<file path="src/rtl/tv_pkg.sv">
// -----------------------------------------------------------------------------
// tv_pkg: shared types and helpers for the test-vector capture recorder.
//   tv_state_e : recorder FSM states (IDLE, CAPTURE, DRAIN, DONE), 2 bits
//   tv_pack    : builds one captured vector with the {dut_in, dut_out} layout.
//                Benches call the same function, so the layout is defined once.
//                The inputs are zero-extended to TV_MAX_W bits each. out_w is
//                the real width of the output field. The caller keeps the low
//                in_w+out_w bits of the result.
// -----------------------------------------------------------------------------
package tv_pkg;

  typedef enum logic [1:0] {
    IDLE    = 2'd0,
    CAPTURE = 2'd1,
    DRAIN   = 2'd2,
    DONE    = 2'd3
  } tv_state_e;

  // Widest supported single field (dut_in or dut_out).
  localparam int TV_MAX_W = 32;

  function automatic logic [2*TV_MAX_W-1:0] tv_pack(
    input logic [TV_MAX_W-1:0] in_v,
    input logic [TV_MAX_W-1:0] out_v,
    input int unsigned         out_w
  );
    logic [2*TV_MAX_W-1:0] w_vec;
    w_vec = ({{TV_MAX_W{1'b0}}, in_v} << out_w) | {{TV_MAX_W{1'b0}}, out_v};
    return w_vec;
  endfunction

endpackage

</file>
<file path="src/rtl/tv_buffer.sv">
// -----------------------------------------------------------------------------
// tv_buffer: DEPTH x W register file used as the capture store.
//   clk      : write clock
//   i_we     : write enable; i_wdata is written to mem[i_waddr] at the rising edge
//   i_waddr  : write address
//   i_wdata  : write data
//   i_raddr  : read address (asynchronous read)
//   o_rdata  : mem[i_raddr]
// The array has no reset. After a reset, old contents stay until they are
// overwritten.
// -----------------------------------------------------------------------------
module tv_buffer #(
  parameter  int W     = 16,
  parameter  int DEPTH = 16,
  localparam int AW    = $clog2(DEPTH)
) (
  input  logic          clk,
  input  logic          i_we,
  input  logic [AW-1:0] i_waddr,
  input  logic [W-1:0]  i_wdata,
  input  logic [AW-1:0] i_raddr,
  output logic [W-1:0]  o_rdata
);

  logic [W-1:0] r_mem [DEPTH];

  // Synchronous write port
  always_ff @(posedge clk) begin
    if (i_we) begin
      r_mem[i_waddr] <= i_wdata;
    end
  end

  assign o_rdata = r_mem[i_raddr];

endmodule

</file>
<file path="src/rtl/tv_capture_recorder.sv">
// -----------------------------------------------------------------------------
// tv_capture_recorder: records {dut_in, dut_out} on each sample_en strobe while
// armed. After capture ends, it drains the entries in order over a
// valid/ready stream.
//   clk        : clock; all state updates on the rising edge
//   reset      : asynchronous active-low reset
//   start      : arms a new capture (honoured in IDLE or DONE)
//   stop       : ends capture early (honoured in CAPTURE)
//   sample_en  : sample dut_in/dut_out this cycle
//   dut_in     : observed DUT input vector
//   dut_out    : observed DUT output vector
//   rd_ready   : consumer accepts rd_data
//   rd_valid   : rd_data valid (high throughout DRAIN)
//   rd_data    : {dut_in, dut_out} of the current entry
//   rd_last    : current entry is the final captured one
//   count      : entries captured this run (held until the next start)
//   busy       : CAPTURE or DRAIN
//   overflow   : sticky; a sample_en arrived during DRAIN
//   done       : one-cycle pulse in DONE
// -----------------------------------------------------------------------------
module tv_capture_recorder
  import tv_pkg::*;
#(
  parameter  int IN_W  = 8,
  parameter  int OUT_W = 8,
  parameter  int DEPTH = 16,
  localparam int AW    = $clog2(DEPTH)
) (
  input  logic                  clk,
  input  logic                  reset,
  input  logic                  start,
  input  logic                  stop,
  input  logic                  sample_en,
  input  logic [IN_W-1:0]       dut_in,
  input  logic [OUT_W-1:0]      dut_out,
  input  logic                  rd_ready,
  output logic                  rd_valid,
  output logic [IN_W+OUT_W-1:0] rd_data,
  output logic                  rd_last,
  output logic [AW:0]           count,
  output logic                  busy,
  output logic                  overflow,
  output logic                  done
);

  localparam int            DW       = IN_W + OUT_W;
  localparam logic [AW:0]   CNT_ONE  = (AW+1)'(1);
  localparam logic [AW:0]   CNT_FULL = (AW+1)'(DEPTH);
  localparam logic [AW-1:0] PTR_ONE  = AW'(1);

  tv_state_e     r_state;
  logic [AW-1:0] r_wr_ptr;
  logic [AW-1:0] r_rd_ptr;
  logic [AW:0]   r_count;
  logic          r_rd_valid;
  logic          r_rd_last;
  logic          r_busy;
  logic          r_overflow;
  logic          r_done;

  logic                  w_we;
  logic [2*TV_MAX_W-1:0] w_pack_full;
  logic [DW-1:0]         w_wdata;
  logic [DW-1:0]         w_rdata;
  logic [AW:0]           w_cnt_inc;
  logic [AW:0]           w_cnt_next;
  logic                  w_end_capture;
  logic [AW:0]           w_last_idx;
  logic [AW:0]           w_rd_next_ext;
  logic                  w_pack_unused;

  assign w_pack_full   = tv_pack(TV_MAX_W'(dut_in), TV_MAX_W'(dut_out), OUT_W);
  assign w_wdata       = w_pack_full[DW-1:0];
  assign w_pack_unused = ^w_pack_full[2*TV_MAX_W-1:DW];

  assign w_we          = (r_state == CAPTURE) & sample_en;
  assign w_cnt_inc     = r_count + CNT_ONE;
  assign w_cnt_next    = sample_en ? w_cnt_inc : r_count;
  // Capture ends on stop (after any same-cycle sample) or on the write that fills the buffer.
  assign w_end_capture = stop | (sample_en & (w_cnt_inc == CNT_FULL));
  assign w_last_idx    = r_count - CNT_ONE;
  assign w_rd_next_ext = {1'b0, r_rd_ptr} + CNT_ONE;

  tv_buffer #(
    .W     (DW),
    .DEPTH (DEPTH)
  ) u_buffer (
    .clk     (clk),
    .i_we    (w_we),
    .i_waddr (r_wr_ptr),
    .i_wdata (w_wdata),
    .i_raddr (r_rd_ptr),
    .o_rdata (w_rdata)
  );

  // Recorder FSM with pointers, count and registered status flags
  always_ff @(posedge clk or negedge reset) begin
    if (!reset) begin
      r_state    <= IDLE;
      r_wr_ptr   <= '0;
      r_rd_ptr   <= '0;
      r_count    <= '0;
      r_rd_valid <= 1'b0;
      r_rd_last  <= 1'b0;
      r_busy     <= 1'b0;
      r_overflow <= 1'b0;
      r_done     <= 1'b0;
    end else begin
      r_done <= 1'b0;
      case (r_state)
        IDLE, DONE: begin
          if (start) begin
            r_state    <= CAPTURE;
            r_wr_ptr   <= '0;
            r_rd_ptr   <= '0;
            r_count    <= '0;
            r_overflow <= 1'b0;
            r_busy     <= 1'b1;
          end else begin
            r_state <= IDLE;
          end
        end
        CAPTURE: begin
          if (sample_en) begin
            r_wr_ptr <= r_wr_ptr + PTR_ONE;
            r_count  <= w_cnt_inc;
          end
          if (w_end_capture) begin
            if (w_cnt_next == '0) begin
              // Nothing captured: skip the drain.
              r_state <= DONE;
              r_busy  <= 1'b0;
              r_done  <= 1'b1;
            end else begin
              r_state    <= DRAIN;
              r_rd_valid <= 1'b1;
              r_rd_last  <= (w_cnt_next == CNT_ONE);
            end
          end
        end
        DRAIN: begin
          if (sample_en) begin
            r_overflow <= 1'b1;
          end
          if (rd_ready) begin
            r_rd_ptr <= r_rd_ptr + PTR_ONE;
            if (r_rd_last) begin
              r_state    <= DONE;
              r_rd_valid <= 1'b0;
              r_rd_last  <= 1'b0;
              r_busy     <= 1'b0;
              r_done     <= 1'b1;
            end else begin
              r_rd_last <= (w_rd_next_ext == w_last_idx);
            end
          end
        end
        default: begin
          r_state <= IDLE;
        end
      endcase
    end
  end

  assign rd_valid = r_rd_valid;
  assign rd_data  = w_rdata;
  assign rd_last  = r_rd_last;
  assign count    = r_count;
  assign busy     = r_busy;
  assign overflow = r_overflow;
  assign done     = r_done;

endmodule

</file>
<file path="config.mk">
export PLATFORM = asap7
export DESIGN_NAME = tv_capture_recorder
export DESIGN_NICKNAME = d
export VERILOG_FILES = /design/src/rtl/tv_pkg.sv /design/src/rtl/tv_buffer.sv /design/src/rtl/tv_capture_recorder.sv
export SDC_FILE = /design/constraint.sdc
export NUM_CORES = 1
export LEC_CHECK = 0
export BUFFER_PORTS_ARGS = -buffer_cell BUFx2_ASAP7_75t_R
export CAP_MARGIN = 10
export CELL_PAD_IN_SITES_DETAIL_PLACEMENT = 1
export CELL_PAD_IN_SITES_GLOBAL_PLACEMENT = 2
export CORE_ASPECT_RATIO = 1.2
export CORE_MARGIN = 2
export CORE_UTILIZATION = 42
export CORNER = TC
export DETAILED_ROUTE_END_ITERATION = 7
export PLACE_DENSITY = 0.91
export SYNTH_ARGS = -nofsm -noshare
export SYNTH_HDL_FRONTEND = slang
export SYNTH_SLANG_ARGS = --single-unit
</file>
<file path="constraint.sdc">
# times in ps, capacitances in fF
create_clock -name clk -period 320 [get_ports clk]
set_input_delay 32 -clock clk [delete_from_list [all_inputs] [get_ports clk]]
set_output_delay 32 -clock clk [all_outputs]
set_load 2 [all_outputs]
</file>
After elaboration in Yosys (flattened, before gate mapping)

Memories as Yosys holds them, arrays and structs flattened.
Cells that the tools add are included.

Bits in registers: 20
Memory bits (writable): 256
Input port bits: 22
Output and inout port bits: 26
Memories: 1

$add $sub $neg: 5
Equality and inequality tests: 14
Mux-type cells: 38
Bitwise operators: 4
Reductions and logical operators: 14

Memory list:

| name           | depth | width | read ports | clocked after memory_dff | write ports | RTL line        | text |
|---|---|---|---|---|---|---|---|
| u_buffer.r_mem | 16    | 16    | 1          | 0                        | 1           | tv_buffer.sv:25 | `logic [W-1:0] r_mem [DEPTH];` |

Operators with widths:

| operator                                                           | count |
|---|---|
| 1-bit 2-to-1 mux                                                   | 21 |
| 16-bit by 8-bit bitwise OR with 16-bit output                      | 1 |
| 4-bit one-hot mux with 2 select lines                              | 2 |
| 2-bit != test, second input constant                               | 7 |
| 4-bit 2-to-1 mux                                                   | 3 |
| 3-bit AND reduction                                                | 4 |
| 5-bit 2-to-1 mux                                                   | 2 |
| 5-bit one-hot mux with 2 select lines                              | 1 |
| 5-bit AND reduction                                                | 2 |
| 4-bit by 1-bit adder with 4-bit output, second input constant      | 2 |
| 1-bit one-hot mux with 2 select lines                              | 4 |
| 2-bit 2-to-1 mux                                                   | 3 |
| 2-bit one-hot mux with 3 select lines                              | 1 |
| 2-bit nonzero test                                                 | 3 |
| 4-bit by 1-bit adder with 5-bit output, second input constant      | 1 |
| 5-bit by 1-bit adder with 5-bit output, second input constant      | 1 |
| 5-bit by 1-bit == test with 1-bit output, second input constant    | 1 |
| 5-bit == test                                                      | 1 |
| 5-bit == test, second input constant                               | 1 |
| 5-bit zero test                                                    | 1 |
| 5-bit by 1-bit subtractor with 5-bit output, second input constant | 1 |
| 2-bit == test, second input constant                               | 2 |
| 4-bit AND reduction                                                | 1 |
| 1-bit one-hot mux with 3 select lines                              | 1 |
| other kinds (7)                                                    | 8 |

Longest topological paths before layout

Gate-level depths: netlist (run 1).

Depth after elaboration: 6
Mapped depth: 9

Hierarchy

From an unflattened synthesis (run 1), not the netlist that was laid out.

Cells, all modules: 1,494
Area, all modules: 195.066 µm²

Modules (own cells, without submodules):

| module              | times used | cells each | area each (µm²) |
|---|---|---|---|
| tv_buffer           | 1          | 1,350      | 175.631 |
| tv_capture_recorder | 1          | 144        | 19.435 |

Worst setup path before layout (run 1)

OpenSTA, ideal clock, no wires.

Path kind: reg-to-output
Start: register r_rd_ptr[0]
End: output port rd_data[1]
Arrival time: 262.7 ps
Slack: 25.3 ps
Stages on the path, launching flop included: 7
Path buffers: 2
Path through: DFFASRHQNx1 -> BUFx2 -> BUFx2 -> OA211x2 -> OR3x1 -> OA211x2 -> AO21x1

Cells in the longest elaborated chain, start to end: 1

Ends and longest elaborated chain:

| element                  | RTL line                   | text |
|---|---|---|
| start: declaration       | tv_capture_recorder.sv:53  | `logic [AW-1:0] r_rd_ptr;` |
| start signal: assignment | tv_capture_recorder.sv:146 | `r_rd_ptr <= r_rd_ptr + PTR_ONE;` |
| memory 16 x 16 bit       | -                          |  |
| end: declaration         | tv_capture_recorder.sv:38  | `output logic [IN_W+OUT_W-1:0] rd_data,` |

No other way between the ends.

Worst setup path in the final report (run 1)

Start: register r_rd_ptr[0]
End: output port rd_data[14]

The elaborated chain is that of the path after synthesis.

==> results by group, run 1 <==
Timing
  – Slew @ Worst Pin: 96.77 ps
  – Post-Route Skew: 8.619 ps
  – Crit path time final: around 410 ps
  – Setup-failing EPs final: 16
  – Fmax: 2420 MHz
  – Setup ws final: -93.30 ps
  – Fin crit share: 1.292
  – RSZ-0062 raised after global routing: true
  – Final Hold Fails: 0
  – Slew HR: 0.6976
  – Final-report max-slew violation count: 0

Clock network
  – Root Buffer: BUFx8
  – CTS tree: built
  – CTS Buf Count: 16
  – Sink Count: 276
  – Clk pin slew, worst setup/hold paths: between 15 and 20 ps
  – Clock Tree Buf Depth: 3
  – Htree depth: 1
  – Skew-Pair Late Insertion Delay: just under 90 ps

Global routing
  – Vias in the first global route: 12110
  – GR Util All Layers: 0.07748
  – First-pass GRT wire length: ~6600 um
  – Grt ovf: 0
  – Largest net degree at the start of global routing: 40

Floorplan
  – Core footprint: ~450 um^2
  – Starting Density: 0.4267
  – Chip width: 23.60 um
  – Die area: about 650 um^2
  – IO Count: 48
  – Row count: 86
  – Die height: 27.52 um

Synthesis
  – Synth Instances: 1524
  – Synth unique cells: 32
  – Post-synthesis sequential area ratio: 0.4246
  – Synth Area per Inst: between 0.1 and 0.15 um^2
  – Yosys warning count: 1
  – Flops & latches, synth: 276
  – Mapped cell area: a little under 200 um^2

Setup path
  – Worst EP required: roughly 290 ps
  – Crit Path Category: reg -> out
  – Critical-path cell list: BUFx6f -> BUFx10 -> NAND2x1 -> OA211x2 -> OR3x1 -> AND3x1 -> AO21x1 -> BUFx2
  – Worst path max stage delay: 65 ps
  – CP max FO: 39
  – Delay-heaviest family, CP: buffers and inverters
  – CP endpoint kind: output pin
  – Crit start category: flop
  – Worst EP arrival: 381 ps
  – WP buf/inv: 3
  – CP max stage cell: DFFASRHQNx1

Placement
  – Port Buffer Count: 47
  – Worst slack, placed: -3.955 ps
  – Post-DP HPWL: 2876 um
  – Placer Congestion: 0.5595

Hold path
  – HP Class: in -> reg

Finish
  – Antenna cells: 0
  – Most frequent cells in the layout: NAND2x1, DFFHQNx1, OA21x2
  – Commonest non-fill, non-tap cell in the layout: NAND2x1
  – Fraction of layout cells with a size suffix above 1: 0.3562
  – Layout Utilization: 0.4670
  – Fin nets: ~1600
  – Syn-to-layout area delta: 9.447%

Status
  – Violated checks: negative setup slack
  – Status: finished, violations left

Routing
  – 1st-iter DRT viols: roughly 220
  – Wire per inst: around 2.4 um
  – Drt drc: 0
  – Vias post-DR: about 13000
  – Vias/cell: roughly 7.4
  – Post-route antenna net violation count: 0
  – DR pass1 iterations: 3
  – Drt total wl: roughly 4300 um

Power and ir drop
  – Peak VDD IR: ~5.5 mV
  – Static Leakage: 201.8 nW
  – Power density cells: 19660 mW/mm^2

Flow run
  – Total of max-cap violations: 0
synth_stat cells:
| cell | n | area (um^2) |
|---|---|---|
| XOR2x2 | 2 | 0.3208 |
| BUFx6f | 4 | 0.5832 |
| BUFx3 | 17 | 1.487 |
| OA21x2 | 216 | 22.04 |
| OR4x1 | 4 | 0.4082 |
| NAND2x1 | 315 | 27.56 |
| XNOR2x2 | 10 | 1.604 |
| INVx1 | 121 | 5.293 |
| AND4x1 | 3 | 0.3062 |
| INVx4 | 1 | 0.08748 |
| DFFASRHQNx1 | 20 | 7.582 |
| AND5x1 | 1 | 0.1166 |
| OR3x1 | 40 | 3.499 |
| AOI21x1 | 1 | 0.1166 |
| AND2x2 | 18 | 1.575 |
| AND3x1 | 14 | 1.225 |
| NOR2x1 | 68 | 5.949 |
| OR3x2 | 1 | 0.1021 |
| OR2x2 | 23 | 2.012 |
| INVx2 | 2 | 0.1166 |
| BUFx2 | 107 | 7.800 |
| AO21x1 | 120 | 10.50 |
| OAI21x1 | 31 | 3.616 |
| OR5x1 | 3 | 0.3499 |
| DFFHQNx1 | 256 | 74.65 |
| AO221x1 | 1 | 0.1458 |
| AO32x1 | 7 | 0.8165 |
| OA31x2 | 1 | 0.2187 |
| BUFx4f | 3 | 0.3499 |
| OA211x2 | 112 | 13.06 |
| OAI22x1 | 1 | 0.1458 |
| TIEHIx1 | 1 | 0.04374 |
state kept, by name (all words and copies together) (netlist names):
signal / flops
busy: 1
count: 5
done: 1
overflow: 1
r_rd_ptr: 4
r_state: 2
r_wr_ptr: 4
rd_last: 1
rd_valid: 1
u_buffer.r_mem: 256
logic make-up after synthesis:
group | Yosys count | synth area share
AOI/OAI and AO/OA | 490 | 0.2616
and+or+nand+nor | 490 | 0.2225
DFF | 276 | 0.4246
buffers and inverters | 255 | 0.08115
xor gates and xnor gates | 12 | 0.009937
other | 1 | 0.0002258
where the power goes:
group          total [mW]  internal (mW)  leakage, nW  switching [mW]
Clock               0.749          0.370         9.35           0.380
Sequential           1.58           1.40         59.8           0.180
Combinational        1.84           1.03          133           0.814
layout make-up:
type,instances,area (um^2)
tap,172,5.016
timing repair buffer,152,16.08
tie,20,0.8748
clock inverter,6,1.079
fill,2847,241.9
inverter,124,5.511
sequential,276,82.23
clock buffer,22,5.482
multi-input combinational,992,95.70
through the flow:
step	hold slack, ps	total power, mW	setup TNS (ps)	std cells	area, um^2
2_1_floorplan	10.84	3.029	0	1543	194.5
3_3_place_gp	48.99	3.349	-13.86	1704	201.5
3_5_place_dp	49.58	3.366	-11.06	1704	201.5
4_1_cts	1.586	4.164	-1387	1763	211.4
5_1_grt	2.005	4.295	-1534	1764	212.0
6_report	3.492	4.167	-1385	1764	212.0
worst min-delay path, cell delays in order:
cell	delay, ps
BUFx2	13
BUFx2	19
NAND2x1	20
AND3x1	23
path summary, 6_finish.rpt:
kind,from,end,cells after the start,slack [ps]
worst max-delay path,r_rd_ptr[0],rd_data[14],8,-93
worst min-delay path,start,r_wr_ptr[2],4,3
worst max register to register,r_rd_ptr[1],rd_last,7,5
worst min register to register,u_buffer.r_mem[6][4],u_buffer.r_mem[6][4],2,65
max in group asynchronous,reset,r_rd_ptr[0],5,268
min in group asynchronous,reset,busy,5,18
routing by layer:
metal / wire length, um / track usage
M2: 1790 / 0.1833
M7: 0 / 0
M3: 2188 / 0.1654
M4: 258 / 0.01202
M6: 0 / 0
M5: 75 / 0.01170
repair_timing:
| item | CTS | global route |
|---|---|---|
| hold buffers | 24 | 0 |
| gates resized for setup | 21 | 9 |
| pin swaps | 3 | 1 |
| cloned | 1 | 0 |
| endpoints found under the setup margin | 16 | 17 |
| setup buffers | 6 | 1 |
| endpoints found under the hold margin | 286 | 0 |
Note: power is estimated with default switching activity, not from simulation.
==> inputs of run 2 (changes only) <==
--- a/config.mk
+++ b/config.mk
@@ -9,12 +9,12 @@
 export CAP_MARGIN = 10
 export CELL_PAD_IN_SITES_DETAIL_PLACEMENT = 1
 export CELL_PAD_IN_SITES_GLOBAL_PLACEMENT = 2
-export CORE_ASPECT_RATIO = 1.2
+export CORE_ASPECT_RATIO = 1.25
 export CORE_MARGIN = 2
-export CORE_UTILIZATION = 42
+export CORE_UTILIZATION = 35
 export CORNER = TC
 export DETAILED_ROUTE_END_ITERATION = 7
-export PLACE_DENSITY = 0.91
+export PLACE_DENSITY = 0.8
 export SYNTH_ARGS = -nofsm -noshare
 export SYNTH_HDL_FRONTEND = slang
 export SYNTH_SLANG_ARGS = --single-unit
==> run 2 against run 1 <==
  * The run still ends with negative setup slack unresolved
  * First-iteration DRC count increased by 3.1%
  * Wire length increased by 7.3%
  * Sequential power about the same
  * Design area increased by 1.6%
  * Largest cell class unchanged
==> results by group, run 2 (same netlist as run 1, synthesis figures left out) <==
Status
  – Status: finished, violations left
  – Violated checks: negative setup slack

Timing
  – Crit path time final: 411.6 ps
  – RSZ-0062 raised after global routing: true
  – Setup-failing EPs final: 17
  – Slew @ Worst Pin: 93.77 ps
  – Slew HR: 0.7070
  – Final Hold Fails: 0
  – Post-Route Skew: approximately 11 ps
  – Fmax: around 2400 MHz
  – Fin crit share: 1.286
  – WHS: 3.944 ps
  – Final-report max-slew violation count: 0
  – Setup ws final: -91.57 ps

Setup path
  – Reg2reg path depth: 8
  – Crit start category: flop
  – Reg2reg setup slack: -7 ps
  – R2r endpoint: rd_last
  – Crit Path Category: reg -> out
  – Worst EP required: 288 ps
  – Worst setup path end: rd_data[0]
  – Worst EP arrival: between 300 and 400 ps
  – CP endpoint kind: output pin
  – CP Launch Point: r_rd_ptr[0]
  – Reg2reg start: r_rd_ptr[0]
  – CP max FO: 11

Clock network
  – Sink Count: 276
  – CTS Buf Count: 16
  – CTS tree: built
  – Skew-Pair Late Insertion Delay: 89 ps
  – Clk pin slew, worst setup/hold paths: about 19 ps
  – Clock Tree Buf Depth: 3
  – Htree depth: 1
  – Root Buffer: BUFx8

Placement
  – Port Buffer Count: 47
  – Post-DP HPWL: roughly 3000 um
  – Worst slack, placed: -3.107 ps
  – Dpl cell area: 201.9 um^2
  – Placer Congestion: 0.5535

Global routing
  – Largest net degree at the start of global routing: 38
  – Vias in the first global route: 12410
  – First-pass GRT wire length: 6935 um
  – GR Util All Layers: 0.07065
  – Grt ovf: 0

Routing
  – Vias/cell: roughly 7.4
  – M2 Wirelength: ~1900 um
  – Drt total wl: 4630 um
  – Vias post-DR: 13290
  – 1st-iter DRT viols: between 200 and 250
  – Post-route antenna net violation count: 0
  – Wire per inst: around 2.6 um
  – DR pass1 iterations: 4
  – Drt drc: 0
  – WL M4: 250 um
  – DR WL M3: 2414 um

Power and ir drop
  – Peak VDD IR: 5.488 mV
  – Total power: roughly 4.3 mW
  – Static Leakage: 206.6 nW
  – Power density cells: a little under 20000 mW/mm^2

Finish
  – Finished Cell Area: 215.3 um^2
  – Area of the multi-input gates: 95.82 um^2
  – Max reg flops: 256
  – Fin nets: 1617
  – Antenna cells: 0
  – Most frequent cells in the layout: NAND2x1, DFFHQNx1, OA21x2
  – Commonest non-fill, non-tap cell in the layout: NAND2x1
  – Sequential Area: ~80 um^2
  – Fill cell count: about 3200
  – Fraction of layout cells with a size suffix above 1: 0.3622
  – Syn-to-layout area delta: 11.19%
  – Top reg by flops: u_buffer.r_mem

Floorplan
  – Core footprint: 543.1 um^2
  – Row count: 96
  – Die area: ~760 um^2
  – IO Count: 48
  – Chip width: 25.04 um
  – Die height: 30.30 um
  – Starting Density: 0.3566

Hold path
  – HP Class: in -> async

Flow run
  – Total of max-cap violations: 0
run 2: cell count changes in the layout (fill, tap and decap cells not counted), sizes merged:
| cell | before | now |
|---|---|---|
| BUF | 174 | 187 |
| INV | 128 | 127 |
run 2: how the worst min path moves through the flow:
| stage | startpoint | to | slack (ps) | cells past startpoint |
|---|---|---|---|---|
| 2_1_floorplan | reset | busy | 11 | 0 |
| 3_3_place_gp | reset | count[1] | 49 | 1 |
| 3_5_place_dp | reset | count[1] | 49 | 1 |
| 4_1_cts | reset | r_rd_ptr[2] | 0.5 | 4 |
| 5_1_grt | sample_en | r_wr_ptr[0] | 2 | 5 |
| 6_report | reset | r_rd_ptr[2] | 4 | 4 |
run 2: report_power, final:
group,internal (mW),switching [mW]
registers,1.40,0.178
logic,1.09,0.849
clock network,0.376,0.371
run 2: layer usage:
layer,track usage,part of all wire
M7,0,0
M4,0.01004,0.054
M6,0,0
M5,0.009873,0.014
M3,0.1546,0.52
M2,0.1648,0.41
run 2: repair_timing:
| action | CTS | global route |
|---|---|---|
| resized for setup | 33 | 33 |
| hold buffers | 23 | 1 |
| endpoints found under the setup margin | 17 | 20 |
| hold endpoints to repair | 286 | 1 |
| gates cloned | 4 | 11 |
| pin swaps | 2 | 15 |
| setup buffers | 5 | 3 |
run 2: through the flow:
| stage | util | instances | setup TNS (ps) |
|---|---|---|---|
| 2_1_floorplan | - | 1543 | 0 |
| 3_3_place_gp | 0.3717 | 1722 | -1.075 |
| 4_1_cts | 0.3914 | 1781 | -1419 |
| 6_report | 0.3965 | 1796 | -1392 |
| 3_5_place_dp | 0.3717 | 1722 | -5.992 |
| 5_1_grt | 0.3965 | 1796 | -1605 |
run 2: critical path, stage by stage (launching register included):
cell	delay, ps
DFFASRHQNx1	60
BUFx6f	29
BUFx6f	31
NAND2x1	11
OA211x2	35
OR3x1	29
OA211x2	38
AO21x1	27
BUFx2	25
run 2: area by class of cell:
| class | count | share of cell area |
|---|---|---|
| clock buffer | 22 | 0.02593 |
| clock inverter | 5 | 0.004536 |
| inverter | 124 | 0.02552 |
| multi-input combinational | 992 | 0.4450 |
| sequential | 276 | 0.3819 |
| tap | 192 | 0.02600 |
| tie | 20 | 0.004062 |
| timing repair buffer | 165 | 0.08714 |
==> inputs of run 3 (changes only) <==
==> constraint.sdc (replaced) <==
# times in ps, capacitances in fF
create_clock -name clk -period 320 [get_ports clk]
set_input_delay 32 -clock clk [delete_from_list [all_inputs] [get_ports clk]]
set_output_delay 32 -clock clk [all_outputs]
set_load 5 [all_outputs]
==> run 3 against run 2 <==
  * Worst setup slack lost 0.33 ps
  * Clock power increased by 9.4%
  * Count of clock-buffer cells in the layout increased by 3
  * Register-to-register slack hardly changed
  * Largest power group unchanged
  * Non-clock buffer count is 11 higher
  * Sequential share of layout area is 0.23 points lower
  * Worst hold slack better by 0.35 ps
  * Maximum frequency barely moved
  * Via count is 0.39% lower
  * The run still ends with negative setup slack unresolved
  * Critical endpoint is now rd_data[2]
==> results by group, run 3 (same netlist as run 1, synthesis figures left out) <==
Status
  – Status: finished, violations left
  – Violated checks: negative setup slack

Routing
  – Post-route antenna net violation count: 0
  – Top Metal Used: M5
  – M2 Wirelength: roughly 1900 um
  – WL M4: around 240 um
  – 1st-iter DRT viols: between 200 and 300
  – DR pass1 iterations: 4
  – Vias post-DR: roughly 13000
  – Drt total wl: 4566 um
  – Wire per inst: 2.525 um
  – Drt drc: 0
  – DR WL M3: 2335 um
  – Vias/cell: roughly 7.3

Setup path
  – CP max FO: 7
  – Crit Path Category: reg -> out
  – CP endpoint kind: output pin
  – Worst path max stage delay: between 60 and 70 ps
  – Worst EP required: 288 ps
  – Crit start category: flop
  – Worst EP arrival: 380 ps
  – Reg2reg path depth: 8
  – WP buf/inv: 3
  – Critical-path cell list: BUFx3 -> BUFx4f -> NAND2x1 -> OA211x2 -> OR3x1 -> OA211x2 -> AO21x1 -> BUFx3
  – Delay-heaviest family, CP: compound AO/OA/AOI/OAI gates
  – Reg2reg start: r_rd_ptr[0]
  – CP max stage cell: DFFASRHQNx1
  – R2r endpoint: rd_last
  – Reg2reg setup slack: -9 ps

Floorplan
  – Chip width: 25.04 um
  – Core footprint: 543.1 um^2
  – IO Count: 48
  – Row count: between 90 and 100
  – Starting Density: 0.3566
  – Die area: 758.7 um^2
  – Die height: 30.30 um

Finish
  – Fin nets: ~1600
  – Top reg by flops: u_buffer.r_mem
  – Layout Utilization: 0.3989
  – Non-Filler Instances: approximately 1800
  – Max reg flops: 256
  – Most frequent cells in the layout: NAND2x1, DFFHQNx1, OA21x2
  – Antenna cells: 0
  – Fraction of layout cells with a size suffix above 1: 0.3682
  – Syn-to-layout area delta: 11.86%
  – Commonest non-fill, non-tap cell in the layout: NAND2x1
  – Sequential Area: 82.23 um^2
  – Fill cell count: 3226
  – Area of the multi-input gates: 95.92 um^2

Clock network
  – Htree depth: 1
  – Clk pin slew, worst setup/hold paths: 18 ps
  – CTS tree: built
  – CTS Buf Count: 16
  – Skew-Pair Late Insertion Delay: approximately 85 ps
  – Root Buffer: BUFx8
  – Clock Tree Buf Depth: 3
  – Sink Count: 276

Timing
  – Crit path time final: between 400 and 500 ps
  – Setup TNS: -1410 ps
  – RSZ-0062 raised after global routing: true
  – Final-report max-slew violation count: 0
  – Fin crit share: 1.287
  – Final Hold Fails: 0
  – Slew @ Worst Pin: 96.67 ps
  – Slew HR: 0.6979
  – Setup ws final: -91.90 ps
  – Fmax: 2428 MHz
  – Post-Route Skew: approximately 8.1 ps
  – Setup-failing EPs final: 17

Power and ir drop
  – Peak VDD IR: 6.028 mV
  – Total power: 4.447 mW
  – Power density cells: 20520 mW/mm^2
  – Static Leakage: 209.7 nW

Placement
  – DP Cell Count: 1737
  – Placer Congestion: 0.5546
  – Post-DP HPWL: 3027 um
  – Port Buffer Count: 47

Global routing
  – First-pass GRT wire length: 7008 um
  – Grt ovf: 0
  – Largest net degree at the start of global routing: 33
  – GR Util All Layers: 0.07125
  – Vias in the first global route: roughly 13000

Flow run
  – Total of max-cap violations: 0

Hold path
  – HP Class: in -> async
-- run 3: worst max-delay path by stage --
stage          depth (start not counted)          end        start  slack, ps
2_1_floorplan                          6   rd_data[1]  r_rd_ptr[0]         15
3_3_place_gp                           7   rd_data[3]  r_rd_ptr[0]        -12
3_5_place_dp                           7   rd_data[3]  r_rd_ptr[0]        -13
4_1_cts                                9  rd_data[13]  r_rd_ptr[0]        -92
5_1_grt                                8   rd_data[2]  r_rd_ptr[0]       -107
6_report                               8   rd_data[2]  r_rd_ptr[0]        -92
-- run 3: worst register-to-register path, delay by kind of cell (launching register included) --
| family | cells | stage delay (ps) |
|---|---|---|
| buf+inv | 3 | 89 |
| xor+xnor | 2 | 60 |
| flops | 1 | 66 |
| simple gates | 2 | 65 |
| compound gates | 1 | 28 |
-- run 3: final cells by class --
class	instances	share of cell area
inverter	124	0.02550
timing repair buffer	176	0.08991
tap	192	0.02584
clock inverter	3	0.001009
clock buffer	25	0.03143
multi-input combinational	992	0.4427
sequential	276	0.3795
tie	20	0.004038
-- run 3: repair_timing --
action                                  4_1_cts  5_1_grt
setup buffers                                 7        1
cloned                                       10        2
pin swaps                                     9        2
hold buffers                                 23        0
endpoints found under the setup margin       17       17
endpoints found under the hold margin       286        0
gates resized for setup                      62        6
-- run 3: report_power, final --
part           internal, mW  switching, mW  total, mW  leakage, nW
Sequential             1.40          0.181       1.58         59.8
Clock                 0.452          0.365      0.817         10.8
Combinational          1.11          0.935       2.05          139
Total                  2.97           1.48       4.45          210
-- run 3: per-stage QoR --
step / hold slack (ps) / instance area [um^2] / setup slack, ps
final: 4.295 / 216.7 / -91.90
after global routing: 1.514 / 216.7 / -106.8
after CTS: 1.271 / 216.1 / -92.04
after detailed placement: 49.98 / 203.2 / -13.05
after global placement: 49.38 / 203.2 / -11.59
after floorplan: 10.84 / 194.5 / 14.94
-- run 3: layer usage --
metal,vias up,GRT usage
M1,5169,-
M2,7607,0.1670
M3,404,0.1545
M4,61,0.009478
M5,0,0.01162
M6,0,0
M7,-,0
